This design was run with a modified .lib file in place of the original IHP SG13G2 PDK's. Gate delays, capacitances and power were changed (see the excerpt below), so these are not the results of the original IHP SG13G2. The PDK's .lef, .gds and wire RC files are unchanged.

File: config.mk
export PLATFORM = ihp-sg13g2
export DESIGN_NAME = neuron_sequencer_flat
export DESIGN_NICKNAME = d
export VERILOG_FILES = /design/src/rtl/neuron_sequencer_pkg.sv /design/src/rtl/neuron_sequencer_if.sv /design/src/rtl/multiplicant.sv /design/src/rtl/neuron_sequencer.sv /design/src/flat_wrapper.sv
export SDC_FILE = /design/constraint.sdc
export NUM_CORES = 1
export LEC_CHECK = 0
export ABC_AREA = 1
export BUFFER_PORTS_ARGS = -buffer_cell sg13g2_buf_2
export CELL_PAD_IN_SITES_DETAIL_PLACEMENT = 1
export CELL_PAD_IN_SITES_GLOBAL_PLACEMENT = 1
export CORE_AREA = 35 35 150 153
export CTS_BUF_LIST = sg13g2_buf_4 sg13g2_buf_8
export CTS_CLUSTER_SIZE = 4
export DETAILED_ROUTE_END_ITERATION = 12
export DIE_AREA = 0 0 185 188
export LIB_FILES = /design/modified/sg13g2_stdcell_typ_1p20V_25C.lib
export PLACE_DENSITY = 0.9
export SLEW_MARGIN = 30
export SYNTH_ARGS = -nofsm -noshare
export SYNTH_HDL_FRONTEND = slang
export SYNTH_SLANG_ARGS = --single-unit
File: constraint.sdc
create_clock -name clk -period 2.2 [get_ports clk]
set_input_delay 0.33 -clock clk [delete_from_list [all_inputs] [get_ports clk]]
set_output_delay 0.33 -clock clk [all_outputs]
set_load 0.02 [all_outputs]
File: src/rtl/neuron_sequencer_pkg.sv
// Shared state encodings, default sizing and width helpers for the neuron sequencer.
package neuron_sequencer_pkg;

   localparam int DEF_N_INPUTS    = 4;
   localparam int DEF_INPUT_BITS  = 3;
   localparam int DEF_WEIGHT_BITS = 3;
   localparam int DEF_N_NEURONS   = 8;
   localparam int DEF_THRESHOLD   = 16;

   typedef enum logic [2:0] {
      IDLE  = 3'd0,
      FETCH = 3'd1,
      MUL   = 3'd2,
      ACC   = 3'd3,
      OUT   = 3'd4
   } state_t;

   // Dot-product width: one lane product plus carry growth across the lanes.
   function automatic int sum_bits(int ib, int wb, int n);
      return ib + wb + $clog2(n);
   endfunction

endpackage

File: src/rtl/neuron_sequencer_if.sv
// Handshake bundle between the sequencer, its vector source, weight ROM and result consumer.
interface neuron_sequencer_if
   import neuron_sequencer_pkg::*;
#(
   parameter int N_INPUTS    = DEF_N_INPUTS,
   parameter int INPUT_BITS  = DEF_INPUT_BITS,
   parameter int WEIGHT_BITS = DEF_WEIGHT_BITS,
   parameter int N_NEURONS   = DEF_N_NEURONS
) ();
   localparam int SUM_BITS = sum_bits(INPUT_BITS, WEIGHT_BITS, N_INPUTS);
   localparam int AW       = $clog2(N_NEURONS);

   logic                            in_valid;
   logic                            in_ready;
   logic [N_INPUTS*INPUT_BITS-1:0]  in_vec;
   logic                            w_en;
   logic [AW-1:0]                   w_addr;
   logic [N_INPUTS*WEIGHT_BITS-1:0] w_data;
   logic                            out_valid;
   logic                            out_ready;
   logic [AW-1:0]                   out_idx;
   logic [SUM_BITS-1:0]             out_sum;
   logic                            out_fire;
   logic                            done;

   modport master (
      input  in_valid, in_vec, w_data, out_ready,
      output in_ready, w_en, w_addr, out_valid, out_idx, out_sum, out_fire, done
   );

   modport slave (
      output in_valid, in_vec, w_data, out_ready,
      input  in_ready, w_en, w_addr, out_valid, out_idx, out_sum, out_fire, done
   );

endinterface

File: src/rtl/multiplicant.sv
// Lane-wise unsigned multiplier, purely combinational; each product sits zero-extended in an
// INPUT_BITS*WEIGHT_BITS field at the same lane position as its operands.
module multiplicant
   import neuron_sequencer_pkg::*;
#(
   parameter int N_INPUTS    = DEF_N_INPUTS,
   parameter int INPUT_BITS  = DEF_INPUT_BITS,
   parameter int WEIGHT_BITS = DEF_WEIGHT_BITS
) (
   input  logic [N_INPUTS*INPUT_BITS-1:0]             a,
   input  logic [N_INPUTS*WEIGHT_BITS-1:0]            b,
   output logic [N_INPUTS*INPUT_BITS*WEIGHT_BITS-1:0] prod
);
   localparam int PW = INPUT_BITS * WEIGHT_BITS;

   for (genvar g = 0; g < N_INPUTS; g++) begin : g_lane
      assign prod[g*PW +: PW] = PW'(a[g*INPUT_BITS +: INPUT_BITS]) * PW'(b[g*WEIGHT_BITS +: WEIGHT_BITS]);
   end

endmodule

File: src/rtl/neuron_sequencer.sv
// Evaluates N_NEURONS dot products of one latched vector against ROM weights, 4 cycles per neuron
// (FETCH, MUL, ACC, OUT); results are held in OUT until out_ready, stalling the whole sequence.
module neuron_sequencer
   import neuron_sequencer_pkg::*;
#(
   parameter int N_INPUTS    = DEF_N_INPUTS,
   parameter int INPUT_BITS  = DEF_INPUT_BITS,
   parameter int WEIGHT_BITS = DEF_WEIGHT_BITS,
   parameter int N_NEURONS   = DEF_N_NEURONS,
   parameter int THRESHOLD   = DEF_THRESHOLD
) (
   input logic               clk,
   input logic               rst_n,
   neuron_sequencer_if.master bus
);
   localparam int SUM_BITS = sum_bits(INPUT_BITS, WEIGHT_BITS, N_INPUTS);
   localparam int AW       = $clog2(N_NEURONS);
   localparam int PB       = INPUT_BITS + WEIGHT_BITS;
   localparam int PW       = INPUT_BITS * WEIGHT_BITS;

   state_t                         state, state_nx;
   logic [AW-1:0]                  idx;
   logic [N_INPUTS*INPUT_BITS-1:0] vec_q;
   logic [N_INPUTS*PW-1:0]         prod_all;
   logic [PB-1:0]                  prod_q [N_INPUTS];
   logic [SUM_BITS-1:0]            sum_q, sum_c;
   logic                           fire_q, done_q, last;
   logic [N_INPUTS*(PW-PB)-1:0]    prod_unused;

   assign last = (idx == AW'(N_NEURONS - 1));

   multiplicant #(
      .N_INPUTS   (N_INPUTS),
      .INPUT_BITS (INPUT_BITS),
      .WEIGHT_BITS(WEIGHT_BITS)
   ) u_mult (
      .a   (vec_q),
      .b   (bus.w_data),
      .prod(prod_all)
   );

   // A product never needs more than PB bits; the rest of each field is always zero.
   for (genvar g = 0; g < N_INPUTS; g++) begin : g_hi
      assign prod_unused[g*(PW-PB) +: (PW-PB)] = prod_all[g*PW+PB +: (PW-PB)];
   end

   always_ff @(posedge clk) begin
      if (!rst_n) state <= IDLE;
      else        state <= state_nx;
   end

   always_comb begin
      state_nx = state;
      case (state)
         IDLE:    if (bus.in_valid) state_nx = FETCH;
         FETCH:   state_nx = MUL;
         MUL:     state_nx = ACC;
         ACC:     state_nx = OUT;
         OUT:     if (bus.out_ready) state_nx = last ? IDLE : FETCH;
         default: state_nx = IDLE;
      endcase
   end

   always_comb begin
      bus.in_ready  = (state == IDLE);
      bus.w_en      = (state == FETCH);
      bus.out_valid = (state == OUT);
      bus.w_addr    = idx;
      bus.out_idx   = idx;
      bus.out_sum   = sum_q;
      bus.out_fire  = fire_q;
      bus.done      = done_q;
   end

   always_comb begin
      sum_c = '0;
      for (int i = 0; i < N_INPUTS; i++) sum_c = sum_c + SUM_BITS'(prod_q[i]);
   end

   always_ff @(posedge clk) begin
      if (!rst_n) begin
         idx    <= '0;
         vec_q  <= '0;
         sum_q  <= '0;
         fire_q <= 1'b0;
         done_q <= 1'b0;
         for (int i = 0; i < N_INPUTS; i++) prod_q[i] <= '0;
      end else begin
         done_q <= 1'b0;
         case (state)
            IDLE: if (bus.in_valid) begin
               vec_q <= bus.in_vec;
               idx   <= '0;
            end
            MUL: for (int i = 0; i < N_INPUTS; i++) prod_q[i] <= prod_all[i*PW +: PB];
            ACC: begin
               sum_q  <= sum_c;
               fire_q <= (sum_c >= SUM_BITS'(THRESHOLD));
            end
            OUT: if (bus.out_ready) begin
               if (last) done_q <= 1'b1;
               else      idx    <= idx + 1'b1;
            end
            default: ;
         endcase
      end
   end

endmodule

File: src/flat_wrapper.sv
// flat-port wrapper written by rule: the top's interface ports become plain ports
module neuron_sequencer_flat import neuron_sequencer_pkg::*;
#(
   parameter int N_INPUTS    = DEF_N_INPUTS,
   parameter int INPUT_BITS  = DEF_INPUT_BITS,
   parameter int WEIGHT_BITS = DEF_WEIGHT_BITS,
   parameter int N_NEURONS   = DEF_N_NEURONS,
   parameter int THRESHOLD   = DEF_THRESHOLD
)
  (clk, rst_n, bus_in_valid, bus_in_vec, bus_w_data, bus_out_ready, bus_in_ready, bus_w_en, bus_w_addr, bus_out_valid, bus_out_idx, bus_out_sum, bus_out_fire, bus_done);
  neuron_sequencer_if #(.N_INPUTS(N_INPUTS), .INPUT_BITS(INPUT_BITS), .WEIGHT_BITS(WEIGHT_BITS), .N_NEURONS(N_NEURONS)) bus_i ();
  input logic clk;
  input logic rst_n;
  input wire logic [$bits(bus_i.in_valid)-1:0] bus_in_valid;
  input wire logic [$bits(bus_i.in_vec)-1:0] bus_in_vec;
  input wire logic [$bits(bus_i.w_data)-1:0] bus_w_data;
  input wire logic [$bits(bus_i.out_ready)-1:0] bus_out_ready;
  output wire logic [$bits(bus_i.in_ready)-1:0] bus_in_ready;
  output wire logic [$bits(bus_i.w_en)-1:0] bus_w_en;
  output wire logic [$bits(bus_i.w_addr)-1:0] bus_w_addr;
  output wire logic [$bits(bus_i.out_valid)-1:0] bus_out_valid;
  output wire logic [$bits(bus_i.out_idx)-1:0] bus_out_idx;
  output wire logic [$bits(bus_i.out_sum)-1:0] bus_out_sum;
  output wire logic [$bits(bus_i.out_fire)-1:0] bus_out_fire;
  output wire logic [$bits(bus_i.done)-1:0] bus_done;
  assign bus_i.in_valid = bus_in_valid;
  assign bus_i.in_vec = bus_in_vec;
  assign bus_i.w_data = bus_w_data;
  assign bus_i.out_ready = bus_out_ready;
  assign bus_in_ready = bus_i.in_ready;
  assign bus_w_en = bus_i.w_en;
  assign bus_w_addr = bus_i.w_addr;
  assign bus_out_valid = bus_i.out_valid;
  assign bus_out_idx = bus_i.out_idx;
  assign bus_out_sum = bus_i.out_sum;
  assign bus_out_fire = bus_i.out_fire;
  assign bus_done = bus_i.done;
  neuron_sequencer #(.N_INPUTS(N_INPUTS), .INPUT_BITS(INPUT_BITS), .WEIGHT_BITS(WEIGHT_BITS), .N_NEURONS(N_NEURONS), .THRESHOLD(THRESHOLD)) u_core (.clk(clk), .rst_n(rst_n), .bus(bus_i));
endmodule
File: ihp-sg13g2_excerpts/config.mk
# Excerpt of ihp-sg13g2/config.mk
# The design's config.mk overrides what is set with ?=.
export DONT_USE_CELLS += \
sg13g2_lgcp_1 \
sg13g2_sighold \
sg13g2_slgcp_1 \
sg13g2_dfrbp_2
export CORE_MARGIN ?= 17.5
export PLACE_DENSITY ?= 0.65
export MIN_ROUTING_LAYER    ?= Metal2
export MAX_ROUTING_LAYER    ?= Metal5
File: ihp-sg13g2_excerpts/tech.lef
# Excerpt of ihp-sg13g2/lef/sg13g2_tech.lef
LAYER Metal2
  TYPE ROUTING ;
  DIRECTION VERTICAL ;
  PITCH 0.48 ;
  WIDTH 0.20 ;
END Metal2
LAYER Metal3
  TYPE ROUTING ;
  DIRECTION HORIZONTAL ;
  PITCH 0.42 ;
  WIDTH 0.20 ;
END Metal3
LAYER Metal4
  TYPE ROUTING ;
  DIRECTION VERTICAL ;
  PITCH 0.48 ;
  WIDTH 0.20 ;
END Metal4
LAYER Metal5
  TYPE ROUTING ;
  DIRECTION HORIZONTAL ;
  PITCH 0.42 ;
  WIDTH 0.20 ;
END Metal5
# Excerpt of ihp-sg13g2/lef/sg13g2_stdcell.lef
SITE CoreSite
  CLASS CORE ;
  SIZE 0.48 BY 3.78 ;
END CoreSite
File: ihp-sg13g2_excerpts/setRC.tcl
# Excerpt of ihp-sg13g2/setRC.tcl
# kohm/um and pF/um, for estimates until the routed wires are extracted.
set_layer_rc -layer Metal2 -resistance 2.53519E-03 -capacitance 1.69121E-04
set_layer_rc -layer Metal3 -resistance 1.54329E-03 -capacitance 1.82832E-04
set_layer_rc -layer Metal4 -resistance 6.31424E-04 -capacitance 1.66454E-04
set_layer_rc -layer Metal5 -resistance 6.84051E-04 -capacitance 8.57431E-05
set_wire_rc -signal -resistance 2.07259E-03 -capacitance 1.73072E-04
set_wire_rc -clock -resistance 2.48603E-03 -capacitance 1.44812E-04
File: ihp-sg13g2_excerpts/modified/cells.lib
/* Modified .lib (not the original IHP SG13G2 values) */
/* Excerpt of the modified library that the flow read. Cells: for some kinds of gate, the type with
   the most total area after synthesis of the first run. It also covers part of the worst setup path
   after layout of the first run. Some of that path's arcs have their delay table, with only the
   index points near the path's slews and loads. The other tables are samples, cut to their first
   index points. Everything else is left out. */
/* /design/modified/sg13g2_stdcell_typ_1p20V_25C.lib (modified) */
library (sg13g2_stdcell_typ_1p20V_25C) {
  delay_model : table_lookup;
  capacitive_load_unit (1,pf);
  leakage_power_unit : "1pW";
  time_unit : "1ns";
  voltage_unit : "1V";
  input_threshold_pct_fall : 50;
  input_threshold_pct_rise : 50;
  nom_voltage : 1.2;
  output_threshold_pct_fall : 50;
  output_threshold_pct_rise : 50;
  slew_lower_threshold_pct_fall : 20;
  slew_lower_threshold_pct_rise : 20;
  slew_upper_threshold_pct_fall : 80;
  slew_upper_threshold_pct_rise : 80;
  power_lut_template (POWER_7x7ds1) {
    variable_1 : input_transition_time;
    variable_2 : total_output_net_capacitance;
  }
  lu_table_template (TIMING_DELAY_7x7ds1) {
    variable_1 : input_net_transition;
    variable_2 : total_output_net_capacitance;
  }
  power_lut_template (passive_POWER_7x1ds1) {
    variable_1 : input_transition_time;
  }
  cell (sg13g2_a21oi_1) {
    area : 9.072;
    cell_leakage_power : 154.544;
    pin (Y) {
      direction : "output";
      function : "!((A1*A2)+B1)";
    }
    pin (A1) {
      direction : "input";
      capacitance : 0.00204947;
    }
    pin (A2) {
      direction : "input";
      capacitance : 0.00207365;
    }
    pin (B1) {
      direction : "input";
      capacitance : 0.00195724;
    }
  }
  cell (sg13g2_a21oi_2) {
    area : 14.5152;
    pin (Y) {
      direction : "output";
      function : "!((A1*A2)+B1)";
      timing () {
        related_pin : "A1";
        timing_sense : negative_unate;
        timing_type : combinational;
        cell_rise (TIMING_DELAY_7x7ds1) {
          index_1 ("0.0186, 0.0966, 0.174");
          index_2 ("0.001, 0.0468, 0.078");
          values ( \
            "0.0392741, 0.164238, 0.247482", \
            "0.0619141, 0.194022, 0.277688", \
            "0.0738204, 0.218979, 0.303698" \
          );
        }
      }
    }
    pin (A1) {
      direction : "input";
      capacitance : 0.00395287;
    }
    pin (A2) {
      direction : "input";
      capacitance : 0.00413459;
    }
    pin (B1) {
      direction : "input";
      capacitance : 0.00383527;
    }
  }
  cell (sg13g2_and2_1) {
    area : 9.072;
    cell_leakage_power : 302.742;
    pin (X) {
      direction : "output";
      function : "(A*B)";
      timing () {
        related_pin : "A";
        timing_sense : positive_unate;
        timing_type : combinational;
        cell_rise (TIMING_DELAY_7x7ds1) {
          index_1 ("0.0186, 0.0966, 0.174");
          index_2 ("0.001, 0.0234, 0.039");
          values ( \
            "0.0709383, 0.144538, 0.1913", \
            "0.105381, 0.180022, 0.226703", \
            "0.127984, 0.203509, 0.250431" \
          );
        }
      }
    }
    pin (A) {
      direction : "input";
      capacitance : 0.00246628;
    }
    pin (B) {
      direction : "input";
      capacitance : 0.00246004;
    }
  }
  cell (sg13g2_buf_1) {
    area : 7.2576;
    cell_leakage_power : 195.261;
    pin (X) {
      direction : "output";
      function : "A";
      timing () {
        related_pin : "A";
        timing_sense : positive_unate;
        timing_type : combinational;
        cell_rise (TIMING_DELAY_7x7ds1) {
          index_1 ("0.0186, 0.0966");
          index_2 ("0.001, 0.0234, 0.039");
          values ( \
            "0.0472159, 0.109549, 0.150946", \
            "0.0788256, 0.141767, 0.183231" \
          );
        }
      }
    }
    pin (A) {
      direction : "input";
      capacitance : 0.00183335;
    }
  }
  cell (sg13g2_dfrbpq_1) {
    area : 48.9888;
    cell_leakage_power : 964.875;
    pin (Q) {
      direction : "output";
      function : "IQ";
      timing () {
        related_pin : "CLK";
        timing_sense : non_unate;
        timing_type : rising_edge;
        cell_rise (TIMING_DELAY_7x7ds1) {
          index_1 ("0.0186, 0.0966, 0.174");
          index_2 ("0.001, 0.0234, 0.039");
          values ( \
            "0.128176, 0.181676, 0.217195", \
            "0.158984, 0.212956, 0.24857", \
            "0.180033, 0.233905, 0.26951" \
          );
        }
      }
    }
    pin (CLK) {
      direction : "input";
      capacitance : 0.00252041;
      internal_power () {
        rise_power (passive_POWER_7x1ds1) {
          index_1 ("0.0186, 0.0966, 0.174");
          values ( \
            "0.0173435, 0.016737, 0.0167784" \
          );
        }
      }
    }
    pin (D) {
      direction : "input";
      capacitance : 0.00129185;
    }
    pin (RESET_B) {
      direction : "input";
      capacitance : 0.00462886;
    }
    ff (IQ,IQN) {
      clear : "RESET_B'";
      clocked_on : "CLK";
      next_state : "D";
    }
  }
  cell (sg13g2_inv_1) {
    area : 5.4432;
    cell_leakage_power : 133.567;
    pin (Y) {
      direction : "output";
      function : "!(A)";
    }
    pin (A) {
      direction : "input";
      capacitance : 0.00283878;
    }
  }
  cell (sg13g2_inv_4) {
    area : 10.8864;
    pin (Y) {
      direction : "output";
      function : "!(A)";
      timing () {
        related_pin : "A";
        timing_sense : negative_unate;
        timing_type : combinational;
        cell_rise (TIMING_DELAY_7x7ds1) {
          index_1 ("0.0186, 0.0966");
          index_2 ("0.001, 0.0936");
          values ( \
            "0.0162087, 0.0818773", \
            "0.030134, 0.123019" \
          );
        }
      }
    }
    pin (A) {
      direction : "input";
      capacitance : 0.0111089;
    }
  }
  cell (sg13g2_nand2_1) {
    area : 7.2576;
    cell_leakage_power : 110.494;
    pin (Y) {
      direction : "output";
      function : "!(A*B)";
      internal_power () {
        related_pin : "B";
        rise_power (POWER_7x7ds1) {
          index_1 ("0.0186, 0.0966");
          index_2 ("0.001, 0.0234");
          values ( \
            "0.00308822, 0.0033218", \
            "0.00284671, 0.00310629" \
          );
        }
      }
    }
    pin (A) {
      direction : "input";
      capacitance : 0.00236646;
    }
    pin (B) {
      direction : "input";
      capacitance : 0.00244206;
    }
  }
  cell (sg13g2_nand2_2) {
    area : 10.8864;
    pin (Y) {
      direction : "output";
      function : "!(A*B)";
      timing () {
        related_pin : "B";
        timing_sense : negative_unate;
        timing_type : combinational;
        cell_fall (TIMING_DELAY_7x7ds1) {
          index_1 ("0.0186, 0.0966");
          index_2 ("0.001, 0.0468");
          values ( \
            "0.0264964, 0.105216", \
            "0.0453108, 0.134421" \
          );
        }
      }
    }
    pin (A) {
      direction : "input";
      capacitance : 0.00458513;
    }
    pin (B) {
      direction : "input";
      capacitance : 0.00468477;
    }
  }
  cell (sg13g2_nor2_1) {
    area : 7.2576;
    cell_leakage_power : 127.702;
    pin (Y) {
      direction : "output";
      function : "!(A+B)";
      timing () {
        related_pin : "A";
        timing_sense : negative_unate;
        timing_type : combinational;
        cell_rise (TIMING_DELAY_7x7ds1) {
          index_1 ("0.0186, 0.0966, 0.174");
          index_2 ("0.001, 0.0234");
          values ( \
            "0.0625024, 0.257646", \
            "0.0977598, 0.30402", \
            "0.116917, 0.344482" \
          );
        }
      }
    }
    pin (A) {
      direction : "input";
      capacitance : 0.00273661;
    }
    pin (B) {
      direction : "input";
      capacitance : 0.00262715;
    }
  }
  cell (sg13g2_o21ai_1) {
    area : 9.072;
    cell_leakage_power : 254.546;
    pin (Y) {
      direction : "output";
      function : "!((A1+A2)*B1)";
      timing () {
        related_pin : "A1";
        timing_sense : negative_unate;
        timing_type : combinational;
        cell_rise (TIMING_DELAY_7x7ds1) {
          index_1 ("0.0186, 0.0966");
          index_2 ("0.001, 0.0234, 0.039");
          values ( \
            "0.0641678, 0.214682, 0.317745", \
            "0.0915344, 0.245791, 0.349125" \
          );
        }
      }
      internal_power () {
        related_pin : "B1";
        rise_power (POWER_7x7ds1) {
          index_1 ("0.0186, 0.0966");
          index_2 ("0.001, 0.0234, 0.039");
          values ( \
            "0.00153626, 0.00200214, 0.00199522", \
            "0.00139714, 0.00178803, 0.00182338" \
          );
        }
      }
    }
    pin (A1) {
      direction : "input";
      capacitance : 0.00289953;
    }
    pin (A2) {
      direction : "input";
      capacitance : 0.00287292;
    }
    pin (B1) {
      direction : "input";
      capacitance : 0.00276028;
    }
  }
  cell (sg13g2_tiehi) {
    area : 7.2576;
    cell_leakage_power : 106.842;
    pin (L_HI) {
      direction : "output";
      function : "1";
    }
  }
  cell (sg13g2_xor2_1) {
    area : 14.5152;
    cell_leakage_power : 212.54;
    pin (X) {
      direction : "output";
      function : "(A^B)";
      timing () {
        related_pin : "A";
        timing_sense : non_unate;
        timing_type : combinational;
        cell_rise (TIMING_DELAY_7x7ds1) {
          index_1 ("0.0186, 0.0966, 0.174");
          index_2 ("0.001, 0.0234, 0.039");
          values ( \
            "0.0575517, 0.186854, 0.275412", \
            "0.0855928, 0.219292, 0.308138", \
            "0.102753, 0.246597, 0.336188" \
          );
        }
      }
    }
    pin (A) {
      direction : "input";
      capacitance : 0.00574527;
    }
    pin (B) {
      direction : "input";
      capacitance : 0.00513561;
    }
  }
}
# results with the modified .lib
### After elaboration in Yosys (flattened, before gate mapping)

Memories as Yosys holds them, arrays and structs flattened.
Index checks and enable logic that the tools add are counted.

| storage, ports and cells | value |
|---|---|
| bits in registers | 28 |
| bits in writable memories | 24 |
| input port bits | 28 |
| output and inout bits | 19 |
| logic and storage cells | 51 |
| memories | 1 |

Memories:

| memory | words | bits a word | read ports | clocked after Yosys merged registers in | wr ports | RTL line | text |
|---|---|---|---|---|---|---|---|
| u_core.prod_q | 4 | 6 | 4 | 0 | 4 | neuron_sequencer.sv:25 | `logic [PB-1:0] prod_q [N_INPUTS];` |

| operators by class | value |
|---|---|
| add/sub/neg operators | 4 |
| multipliers | 4 |
| order comparisons | 1 |
| equal/unequal tests | 8 |
| multiplexer cells | 17 |
| bitwise gates (word level) | 4 |
| reductions and logical operators | 6 |

Operators with widths:

| kind | count |
|---|---|
| 3-bit by 3-bit multiplier with 6-bit output | 4 |
| 6-bit 2-to-1 mux | 4 |
| 8-bit by 6-bit adder with 8-bit output | 2 |
| 3-bit 2-to-1 mux | 5 |
| 3-bit one-hot mux with 5 select lines | 1 |
| 8-bit by 5-bit greater-or-equal comparator with 1-bit output, second input constant | 1 |
| 6-bit by 6-bit adder with 7-bit output | 1 |
| 3-bit by 2-bit equality test with 1-bit output, second input constant | 2 |
| 3-bit equality test, second input constant | 2 |
| 1-bit 2-to-1 mux | 6 |
| 2-bit inequality test, second input constant | 3 |
| 3-bit one-hot mux with 2 select lines | 1 |
| 1-bit OR | 4 |
| 2-bit AND reduction | 2 |
| 4-bit AND reduction | 1 |
| 3-bit by 1-bit adder with 3-bit output, second input constant | 1 |
| 3-bit by 1-bit equality test with 1-bit output, second input constant | 1 |
| 3-bit zero test | 1 |
| 3-bit AND reduction | 1 |
| 2-bit nonzero test | 1 |

### Logic depth before layout (Yosys ltp)

Gate-level depths: netlist of the first run.

| depth | value |
|---|---|
| word-level depth | 5 |
| depth in mapped cells | 25 |
| gate-level depth less buffers | 25 |

### Hierarchy

A second synthesis of the first run with hierarchy kept.

| second synthesis, totals | value |
|---|---|
| cell total of the unflattened synthesis | 546 |
| area, all modules | 6664.3 sq um |

By module, submodules not included:

| module | times used | cells an instance | area each (sq um) | seq. area each (sq um) |
|---|---|---|---|---|
| neuron_sequencer | 1 | 365 | 5114.8 | 2547.4 |
| multiplicant | 1 | 181 | 1549.5 | 0.0 |

### Worst setup path after synthesis of the first run

No wires, ideal clock.

| timing | value |
|---|---|
| path type | flip-flop to flip-flop |
| start point | mem u_core.prod_q[0][0] in the netlist's numbering |
| end point | reg u_core.sum_q[6] (netlist: u_core.bus.out_sum[6]) |
| setup time | 98 ps |
| arrival | 986 ps |
| data required time | 2102 ps |
| path slack | 1116 ps |
| stages on the path, launching flop included | 17 |
| path buffers | 0 |
| period minus slack after synthesis | 1084 ps |
| cells stage by stage | dfrbpq_1 -> nand2_2 -> inv_4 -> nand3_1 -> a21oi_1 -> nand3b_1 -> nand3b_1 -> inv_2 -> a21oi_2 -> nand2b_1 -> nand2_2 -> nand2_2 -> nand2_2 -> nand2_2 -> nand3_1 -> nand3_1 -> a21oi_2 |

RTL lines:

| element | RTL line | text |
|---|---|---|
| start, declared | neuron_sequencer.sv:25 |  |
| end signal, assigned | neuron_sequencer.sv:97 | `sum_q <= sum_c;` |
| end, declared | neuron_sequencer.sv:26 | `logic [SUM_BITS-1:0] sum_q, sum_c;` |

### The excerpt's cells in the synthesized netlist of the first run

Instances and area:

| cell type | count | area of all instances (sq um) |
|---|---|---|
| dfrbpq_1 | 52 | 2547.4 |
| nand2_1 | 109 | 791.1 |
| o21ai_1 | 53 | 480.8 |
| inv_1 | 85 | 462.7 |
| a21oi_1 | 32 | 290.3 |
| nand2_2 | 24 | 261.3 |
| xor2_1 | 12 | 174.2 |
| buf_1 | 13 | 94.3 |
| a21oi_2 | 5 | 72.6 |
| and2_1 | 5 | 45.4 |
| nor2_1 | 4 | 29.0 |
| inv_4 | 1 | 10.9 |
| tiehi | 1 | 7.3 |
| other types (8) | 105 | 1028.8 |
| total | 501 | 6296.0 |

### Worst setup path after layout of the first run, arc by arc

Loads are pin plus wire capacitance. Wire resistance can move a delay away from a plain table lookup.

| launch | value |
|---|---|
| path type | flip-flop to flip-flop |
| clock arrival at the launching flip-flop | 0.2081 ns |

Arc by arc:

| cell type | arc | edge in and out | wire delay to the input (ns) | input slew (ns) | fanout | load capacitance (pF) | arc delay (ns) | arrival at the output (ns) |
|---|---|---|---|---|---|---|---|---|
| dfrbpq_1 | CLK -> Q | rise -> rise | 0.0000 | 0.0438 | 2 | 0.0105 | 0.1608 | 0.3689 |
| nand2_2 | B -> Y | rise -> fall | 0.0001 | 0.0426 | 4 | 0.0211 | 0.0682 | 0.4372 |
| inv_4 | A -> Y | fall -> rise | 0.0001 | 0.0596 | 3 | 0.0099 | 0.0312 | 0.4685 |
| nand3_1 | A -> Y | rise -> fall | 0.0000 | 0.0239 | 4 | 0.0157 | 0.1072 | 0.5757 |
| a21oi_1 | A2 -> Y | fall -> rise | 0.0000 | 0.1166 | 1 | 0.0072 | 0.1157 | 0.6915 |
| nand3b_1 | A_N -> Y | rise -> rise | 0.0001 | 0.0827 | 2 | 0.0098 | 0.0853 | 0.7768 |
| nand3b_1 | C -> Y | rise -> fall | 0.0001 | 0.0514 | 3 | 0.0178 | 0.1379 | 0.9148 |
| inv_2 | A -> Y | fall -> rise | 0.0002 | 0.1328 | 1 | 0.0089 | 0.0537 | 0.9686 |
| a21oi_2 | A2 -> Y | rise -> fall | 0.0001 | 0.0423 | 2 | 0.0090 | 0.0614 | 1.0301 |
| nand2b_1 | A_N -> Y | fall -> fall | 0.0001 | 0.0447 | 1 | 0.0061 | 0.0754 | 1.1055 |
| nand2_2 | A -> Y | fall -> rise | 0.0001 | 0.0387 | 2 | 0.0121 | 0.0338 | 1.1394 |
| nand2_2 | A -> Y | rise -> fall | 0.0001 | 0.0336 | 2 | 0.0084 | 0.0384 | 1.1778 |
| nand2_2 | A -> Y | fall -> rise | 0.0001 | 0.0303 | 2 | 0.0113 | 0.0307 | 1.2086 |
| nand2_2 | A -> Y | rise -> fall | 0.0001 | 0.0359 | 2 | 0.0081 | 0.0385 | 1.2472 |
| nand3_1 | A -> Y | fall -> rise | 0.0001 | 0.0302 | 1 | 0.0042 | 0.0306 | 1.2778 |
| nand3_1 | B -> Y | rise -> fall | 0.0000 | 0.0348 | 1 | 0.0059 | 0.0702 | 1.3481 |
| a21oi_2 | A1 -> Y | fall -> rise | 0.0001 | 0.0568 | 1 | 0.0032 | 0.0567 | 1.4048 |

| at the end point | value |
|---|---|
| arrival | 1.4048 ns |
| data required time | 2.3131 ns |
| path slack | 0.9082 ns |

# results with the modified .lib
==> results of run 1 <==
worst reg2reg max path, delay by kind of cell (launching register included):
family                 cells  stage delay (ns)
AND/OR/NAND/NOR           11             0.73
buffers and inverters      2             0.08
flip-flops                 1             0.16
AO/OA/AOI/OAI              3             0.24
state kept, by name (all words and copies together) (netlist names):
signal and cells:
u_core.state 3, u_core.prod_q 24, u_core.vec_q 12, u_core.bus.out_sum 8, u_core.bus.done 1, u_core.bus.out_fire 1, u_core.bus.out_idx 3
logic make-up after synthesis:
kind of cell / after synthesis / synth area share, %
AO/OA/AOI/OAI: 90 / 13.4
XOR/XNOR: 23 / 5.30
buffers and inverters: 107 / 9.97
flip-flops: 52 / 40.5
other: 1 / 0.115
AND/OR/NAND/NOR: 228 / 30.7
synth_stat cells, types with 3 or more instances:
master    instances
a21oi_1          32
xnor2_1          11
o21ai_1          53
nor2_1            4
a21oi_2           5
dfrbpq_1         52
nand4_1           7
nand2_1         109
inv_1            85
nand2_2          24
nand2b_1         13
inv_2             7
xor2_1           12
and2_1            5
buf_1            13
nand3_1          62
nand3b_1          3
power groups by stage:
stage	logic (mW)	clock network, mW	registers [mW]
global placement	0.321	0	2.19
detailed placement	0.340	0	2.19
floorplan	0.227	0	2.19
global route	0.387	0.441	2.17
finish	0.340	0.393	2.17
CTS	0.343	0.410	2.16
per-layer routing:
metal,vias up,GRT usage [%]
Metal5,-,0
Metal1,1797,-
Metal2,1327,13.4
Metal3,24,7.74
Metal4,0,0
through the flow:
stage	std cells	setup slack [ns]	hold WS (ns)
6_report	610	0.908	0.256
5_1_grt	610	0.740	0.240
4_1_cts	610	0.913	0.244
3_5_place_dp	597	0.908	0.244
3_3_place_gp	597	0.984	0.234
2_1_floorplan	552	1.12	0.228
how the worst max path moves through the flow:
stage                             start                    end  slack (ns)  cells after the start
finish              u_core.prod_q[0][0]  u_core.bus.out_sum[6]        0.91                     16
global route        u_core.prod_q[1][0]    u_core.bus.out_fire        0.74                     14
CTS                 u_core.prod_q[0][0]    u_core.bus.out_fire        0.91                     14
detailed placement        bus_w_data[1]    u_core.prod_q[0][4]        0.91                     12
global placement          bus_w_data[1]    u_core.prod_q[0][4]        0.98                     12
floorplan           u_core.prod_q[0][0]  u_core.bus.out_sum[6]        1.12                     16
cell type report:
cell class	instances	share of cell area, %
inverter	93	7.26
clock buffer	9	1.81
clock inverter	4	0.301
multi-input combinational	341	43.1
timing repair buffer	59	7.08
tie	52	5.22
sequential	52	35.2
==> results by group, run 1 <==
Clock tree
  • Post-CTS sizing: 0
  • CTS Sinks: 52
  • CTS tree: built
  • Later-pin clock latency in the skew report: 0.21 ns
  • CTS buffer count: 9
  • Post-CTS Setup Bufs: 0
  • Number of levels in the clock H-tree: 3
  • Clock Path Buffers: 2
  • Post-CTS Hold Buffers: 0
  • Clk root buf: buf_4
  • Clock Pin Slew Worst Setup and Hold Paths: 0.04 ns

Worst setup path
  • Slowest cell on crit path: dfrbpq_1
  • Worst reg2reg path depth: 16
  • CP arrival: 1.40 ns
  • Worst R2R Start: u_core.prod_q[0][0]
  • Worst R2R End: u_core.bus.out_sum[6]
  • Critical path buffers and inverters: 2
  • CP startpoint kind: register
  • Path type of the worst setup path: register to register
  • Req. time, crit path: 2.31 ns
  • Crit-path leading delay family: simple AND/OR/NAND/NOR gates
  • Most Frequent Cell on Critical Path: nand2_2
  • Crit-path max FO: 4
  • R2R Setup Slk: 0.91 ns
  • Crit-path cells: nand2_2 -> inv_4 -> nand3_1 -> a21oi_1 -> nand3b_1 -> nand3b_1 -> inv_2 -> a21oi_2 -> nand2b_1 -> nand2_2 -> nand2_2 -> nand2_2 -> nand2_2 -> nand3_1 -> nand3_1 -> a21oi_2
  • CP max stage delay: 0.16 ns
  • Crit path capture type: register

GRT
  • Total grt overflow: 0
  • Largest net degree at the start of global routing: 9
  • GRT Util Overall: 5.14%
  • First-pass GRT wire length: 21,400 um
  • Vias in the first global route: 3,445
  • Initial antenna violation count: 0

Synth
  • Yosys warns: 1
  • Top area cells in the synthesized netlist: dfrbpq_1 (40%), nand2_1 (13%), nand3_1 (8.9%)
  • Top FF cell, synth: dfrbpq_1
  • Distinct cell type count after synthesis: 21
  • Synth area leader: dfrbpq_1
  • Synth top area share: 40.5%
  • Gate Count Post-Synth: 501
  • Post-synthesis sequential area ratio: 40.5%
  • Seq cells post-synth: 52
  • Mapped cell area: 0.00630 sq mm
  • Syn Area/Cell: 12.6 sq um

Finish
  • Most common cell after layout, fill and taps aside: nand2_1
  • Antenna diodes: 0
  • Most frequent cells in the layout: nand2_1 (109), inv_1 (89), nand3_1 (62)
  • NumNets Final: 636
  • Final design utilization: 55.6%
  • Register area: 0.00255 sq mm
  • Final Instance Area: 0.00723 sq mm
  • Layout area overhead: 14.8%
  • Multi-input gate area: 0.00311 sq mm
  • Share of cells above drive strength 1: 15.2%
  • Fillcell total: 1,012

STA
  • Final setup vio count: 0
  • Setup Skew: 0.00387 ns
  • Final-report max-slew violation count: 0
  • RSZ-0062 raised after global routing: no
  • Final Critical Period: 1.29 ns
  • Slew margin rel.: 93.7%
  • Max-fanout violation count: 0
  • Final period utilization: 58.7%
  • Fmax: 0.774 GHz
  • Actual slew at the worst max-slew pin: 0.157 ns
  • Setup total negative slack: 0 ns
  • Final Hold Fails: 0

Die
  • Chip height: 188 um
  • Initial Util: 48.4%
  • I/O pin cnt: 47
  • Row count: 30
  • Die X-Extent: 185 um
  • Tap cells: 0
  • Die ar.: 0.0348 sq mm
  • Placeable Area: 0.0130 sq mm

Power and ir drop
  • Lkg Pwr: 568 nW
  • Flop pwr share: 74.7%
  • Internal power: 2.49 mW
  • Switch Pwr: 0.410 mW
  • Clk pwr share: 13.6%
  • Pwr dens: 401 mW/mm^2
  • Comb pwr share: 11.7%
  • Net switching fraction of the power: 14.2%
  • VDD IR-drop max: 5.67 mV
  • Power Total: 2.90 mW

Worst hold path
  • Worst Hold Endpoint: u_core.bus.out_sum[6]
  • Min-delay src: u_core.bus.out_sum[6]
  • WHS Path Cells: 2
  • Min-Delay Path Class: register to register

Detailed routing
  • Initial detailed-routing violation count: 103
  • Vias per cell: 5.16
  • Routed wire length: 13,100 um
  • Metal3 wire len: 5370 um
  • Drc violations: 0
  • Detailed-route wire length per cell: 21.5 um
  • Metal4 wire length: 142 um
  • DR pass1 iterations: 4
  • WL Metal2: 7610 um
  • Final ANT Viol Nets: 0
  • Top layer in use: Metal4
  • Via count: 3,148

Place
  • Placer Congestion: 0.508
  • Port bufs: 46
  • Hpwl dp: 11,100 um
  • Placed inst area: 0.00707 sq mm

Flow run
  • MaxCap Viol Count: 0

Outcome
  • Status: finished, final reports clean
No activity file was read; power rests on OpenSTA's default activity.
==> run 2, diff against run 1 <==
- CORE_AREA: 35 35 150 153 -> 35 35 153 156
- DIE_AREA: 0 0 185 188 -> 0 0 188 191
- PLACE_DENSITY: 0.9 -> 0.86
- clock period: 2.2 -> 1.2 ns (I/O delays scaled with it)
# results with the modified .lib
==> results by group, run 2 (synthesis gave the netlist of run 1 again) <==
Outcome
  • Status: finished, violations left
  • Violated checks: negative setup slack

Power and ir drop
  • Lkg Pwr: 626 nW
  • Pwr dens: 718 mW/mm^2
  • VDD IR-drop max: 12.8 mV

STA
  • RSZ-0062 raised after global routing: yes
  • Final-report max-slew violation count: 0
  • Setup total negative slack: -0.0920 ns
  • Final setup vio count: 3
  • Final Hold Fails: 0
  • Final Critical Period: 1.24 ns
  • Max-fanout violation count: 0
  • Slew margin rel.: 93.5%
  • Actual slew at the worst max-slew pin: 0.164 ns
  • Fmax: 0.803 GHz
  • Setup Skew: 0.00594 ns
  • Worst hold margin: 0.101 ns
  • Final worst setup slack: -0.0446 ns
  • Final period utilization: 104%

Detailed routing
  • Metal4 wire length: 204 um
  • DR pass1 iterations: 4
  • Initial detailed-routing violation count: 153
  • Metal3 wire len: 5440 um
  • Drc violations: 0
  • Routed wire length: 13,500 um
  • Via count: 3,265
  • Final ANT Viol Nets: 0
  • Detailed-route wire length per cell: 21.4 um
  • WL Metal2: 7810 um
  • Vias per cell: 5.19

Die
  • Die X-Extent: 188 um
  • I/O pin cnt: 47
  • Die ar.: 0.0359 sq mm
  • Tap cells: 0
  • Initial Util: 45.7%
  • Chip height: 191 um
  • Placeable Area: 0.0138 sq mm
  • Row count: 31

Worst setup path
  • CP startpoint kind: register
  • Path type of the worst setup path: register to register
  • Req. time, crit path: 1.32 ns
  • CP arrival: 1.36 ns
  • Crit-path max FO: 3
  • Worst reg2reg path depth: 20
  • Crit path capture type: register

Place
  • Post-Place Worst Slack: -0.0484 ns
  • Placer Congestion: 0.516
  • Port bufs: 46
  • Hpwl dp: 11,200 um

GRT
  • Largest net degree at the start of global routing: 9
  • First-pass GRT wire length: 21,800 um
  • GRT Util Overall: 5.14%
  • Initial antenna violation count: 0
  • Metal4 usage: 0%
  • Vias in the first global route: 3,469
  • Total grt overflow: 0
  • Metal3 usage: 7.40%
  • Grt Metal2 use: 13.9%
  • Most Crowded Layer GR: Metal2

Finish
  • Final design utilization: 54.0%
  • Largest register FFs: 24
  • Most frequent cells in the layout: nand2_1 (98), inv_1 (86), nand3_1 (62)
  • Largest Register: u_core.prod_q
  • Layout area overhead: 18.3%
  • Antenna diodes: 0
  • Multi-input gate area: 0.00318 sq mm
  • Most common cell after layout, fill and taps aside: nand2_1
  • Fillcell total: 1,071
  • Register area: 0.00255 sq mm
  • Share of cells above drive strength 1: 18.3%
  • NumNets Final: 655

Clock tree
  • Clock Path Buffers: 2
  • Clk root buf: buf_4
  • CTS tree: built
  • Number of levels in the clock H-tree: 3
  • Later-pin clock latency in the skew report: 0.22 ns
  • Clock Pin Slew Worst Setup and Hold Paths: 0.05 ns
  • CTS Sinks: 52
  • CTS buffer count: 9

Flow run
  • MaxCap Viol Count: 0

Worst hold path
  • WHS Path Cells: 3
  • Min-Delay Path Class: primary input to register
run 2: cell type report:
cell class	instances	area share, %
multi-input combinational	341	42.7
timing repair buffer	78	8.75
clock buffer	9	1.75
tie	52	5.07
inverter	93	7.21
clock inverter	4	0.292
sequential	52	34.3
run 2: worst paths after layout:
check                   startpoint                     to  slack (ns)
max            u_core.prod_q[0][1]  u_core.bus.out_sum[6]       -0.04
min                  bus_out_ready        u_core.bus.done        0.10
max reg2reg    u_core.prod_q[0][1]  u_core.bus.out_sum[6]       -0.04
min reg2reg  u_core.bus.out_sum[6]  u_core.bus.out_sum[6]        0.25
run 2: worst max-delay path: stages, from the launching register on:
cell and delay (ns):
dfrbpq_2 0.17, inv_4 0.03, buf_1 0.08, nand2_1 0.06
a21oi_2 0.08, nand2_1 0.04, nand3_1 0.05, inv_1 0.04
a21oi_1 0.10, inv_1 0.07, nand2_2 0.03, nand2_2 0.04
nand2b_1 0.04, nand2_2 0.05, nand2_2 0.03, nand2_2 0.05
nand2_2 0.03, nand2_2 0.03, nand2_2 0.02, nand3_1 0.06
a21oi_2 0.05
run 2: metrics by stage:
| stage | cell area [sq um] | instances | total power, mW |
|---|---|---|---|
| floorplan | 6670 | 552 | 4.43 |
| global placement | 7100 | 601 | 4.60 |
| detailed placement | 7100 | 601 | 4.64 |
| CTS | 7370 | 624 | 5.38 |
| finish | 7450 | 629 | 5.35 |
| global route | 7450 | 629 | 5.53 |
run 2: where the power goes:
group | switching, mW | internal (mW)
Sequential | 0.0614 | 3.91
Combinational | 0.347 | 0.291
Clock | 0.365 | 0.372
run 2: what timing repair did:
action	in CTS	in global routing
setup endpoints to repair	4	10
pin swaps	12	7
gates resized for setup	12	12
hold buffers	0	0
setup buffers	10	5
run 2: metal layers:
layer	vias to the layer above	share of wire, %
Metal1	1831	-
Metal2	1383	58
Metal3	49	40
Metal4	2	1.5
Metal5	-	0.037
==> run 3, diff against run 2 <==
- CORE_AREA: 35 35 153 156 -> 35 35 150 153
- DIE_AREA: 0 0 188 191 -> 0 0 185 188
- PLACE_DENSITY: 0.86 -> 0.9
- clock period: 1.2 -> 1.6 ns (I/O delays scaled with it)
# results with the modified .lib
==> results by group, run 3 (synthesis gave the netlist of run 1 again) <==
STA
  • Setup Skew: 0.00654 ns
  • Final period utilization: 80.3%
  • Final-report max-slew violation count: 0
  • Final Critical Period: 1.28 ns
  • Final setup vio count: 0
  • Slew margin rel.: 93.9%
  • Actual slew at the worst max-slew pin: 0.153 ns
  • Worst hold margin: 0.166 ns
  • RSZ-0062 raised after global routing: no
  • Max-fanout violation count: 0
  • Setup total negative slack: 0 ns
  • Fmax: 0.779 GHz
  • Final Hold Fails: 0

Place
  • Hpwl dp: 11,300 um
  • Placer Congestion: 0.509
  • Inst Count DP: 599
  • Port bufs: 46

Worst setup path
  • Req. time, crit path: 1.72 ns
  • Crit-path max FO: 4
  • Slowest cell on crit path: dfrbpq_1
  • CP max stage delay: 0.16 ns
  • Crit-path leading delay family: simple AND/OR/NAND/NOR gates
  • Crit-path cells: nand2_2 -> inv_4 -> nand3_1 -> a21oi_2 -> nand3b_1 -> nand3b_1 -> inv_2 -> a21oi_2 -> nand2b_1 -> nand2_2 -> nand2_2 -> nand2_2 -> nand2_2 -> nand3_1 -> nand3_1 -> a21oi_2
  • Critical path buffers and inverters: 2
  • Crit path capture type: register
  • Most Frequent Cell on Critical Path: nand2_2
  • CP arrival: 1.40 ns
  • CP startpoint kind: register
  • Path type of the worst setup path: register to register

Clock tree
  • Clock Pin Slew Worst Setup and Hold Paths: 0.05 ns
  • CTS Sinks: 52
  • Clk root buf: buf_4
  • Clock Path Buffers: 2
  • Post-CTS sizing: 0
  • Number of levels in the clock H-tree: 3
  • Later-pin clock latency in the skew report: 0.22 ns
  • CTS tree: built
  • Post-CTS Setup Bufs: 0
  • Post-CTS Hold Buffers: 0
  • CTS buffer count: 9

GRT
  • Initial antenna violation count: 0
  • Total grt overflow: 0
  • First-pass GRT wire length: 21,100 um
  • GRT Util Overall: 5.14%
  • Largest net degree at the start of global routing: 9
  • Vias in the first global route: 3,330

Finish
  • Most common cell after layout, fill and taps aside: nand2_1
  • Largest Register: u_core.prod_q
  • Fillcell total: 1,018
  • Share of cells above drive strength 1: 15.2%
  • Register area: 0.00255 sq mm
  • Antenna diodes: 0
  • Final Non-Filler Cells: 612
  • Final design utilization: 55.7%
  • Most frequent cells in the layout: nand2_1 (109), inv_1 (89), nand3_1 (62)
  • Multi-input gate area: 0.00311 sq mm
  • Layout area overhead: 15.0%
  • Largest register FFs: 24
  • NumNets Final: 638

Power and ir drop
  • Net switching fraction of the power: 14.4%
  • VDD IR-drop max: 6.69 mV
  • Comb pwr share: 11.8%
  • Clk pwr share: 13.9%
  • Pwr dens: 552 mW/mm^2
  • Flop pwr share: 74.4%
  • Switch Pwr: 0.577 mW
  • Internal power: 3.42 mW
  • Lkg Pwr: 567 nW

Worst hold path
  • Min-Delay Path Class: primary input to register

Detailed routing
  • Vias per cell: 5.22
  • Final ANT Viol Nets: 0
  • Via count: 3,194
  • Drc violations: 0
  • Routed wire length: 13,300 um
  • Detailed-route wire length per cell: 21.7 um
  • Initial detailed-routing violation count: 97
  • DR pass1 iterations: 4

Flow run
  • MaxCap Viol Count: 0

Die
  • Chip height: 188 um
  • I/O pin cnt: 47
  • Tap cells: 0
  • Die ar.: 0.0348 sq mm
  • Initial Util: 48.4%
  • Die X-Extent: 185 um
  • Placeable Area: 0.0130 sq mm
  • Row count: 30

Outcome
  • Status: finished, final reports clean
-- run 3: per-layer routing --
| layer | wire [um] | GRT usage (%) | vias to the layer above | share of wire (%) |
|---|---|---|---|---|
| Metal4 | 215 | 0 | 0 | 1.6 |
| Metal3 | 5320 | 7.57 | 29 | 40 |
| Metal1 | - | - | 1791 | - |
| Metal5 | 0 | 0 | - | 0 |
| Metal2 | 7770 | 13.5 | 1374 | 58 |
-- run 3: through the flow --
stage                     power [mW]  area, sq um  worst slack [ns]
after floorplan                 3.32         6670             0.516
after global placement          3.45         7090             0.417
after detailed placement        3.48         7090             0.330
after CTS                       4.03         7240             0.318
after global routing            4.13         7240             0.163
final                           4.00         7240             0.316
-- run 3: final timing paths --
check	start	end	slack, ns	depth (start not counted)
hold reg to reg	u_core.bus.out_sum[6]	u_core.bus.out_sum[6]	0.25	2
setup / recovery	u_core.prod_q[0][0]	u_core.bus.out_sum[6]	0.32	16
hold / removal	bus_out_ready	u_core.bus.done	0.17	3
setup reg to reg	u_core.prod_q[0][0]	u_core.bus.out_sum[6]	0.32	16
-- run 3: tightest hold or removal path: cells and delay by family --
| kind | cells | cell delay [ns] |
|---|---|---|
| buf+inv | 2 | 0.09 |
| simple gates | 1 | 0.03 |
-- run 3: area by class of cell --
class	instances	share of cell area (%)
multi-input cells	341	43.0
repair buffers	61	7.27
clock buffers	9	1.80
tie cells	52	5.21
clock inverters	4	0.301
flip-flops and latches	52	35.2
inverters	93	7.24
-- run 3: power groups by stage --
stage          Sequential [mW]  Combinational (mW)  Clock [mW]
2_1_floorplan             3.01               0.312           0
3_3_place_gp              3.01               0.444           0
3_5_place_dp              3.01               0.469           0
4_1_cts                   2.97               0.473       0.580
5_1_grt                   2.98               0.531       0.625
6_report                  2.97               0.471       0.555
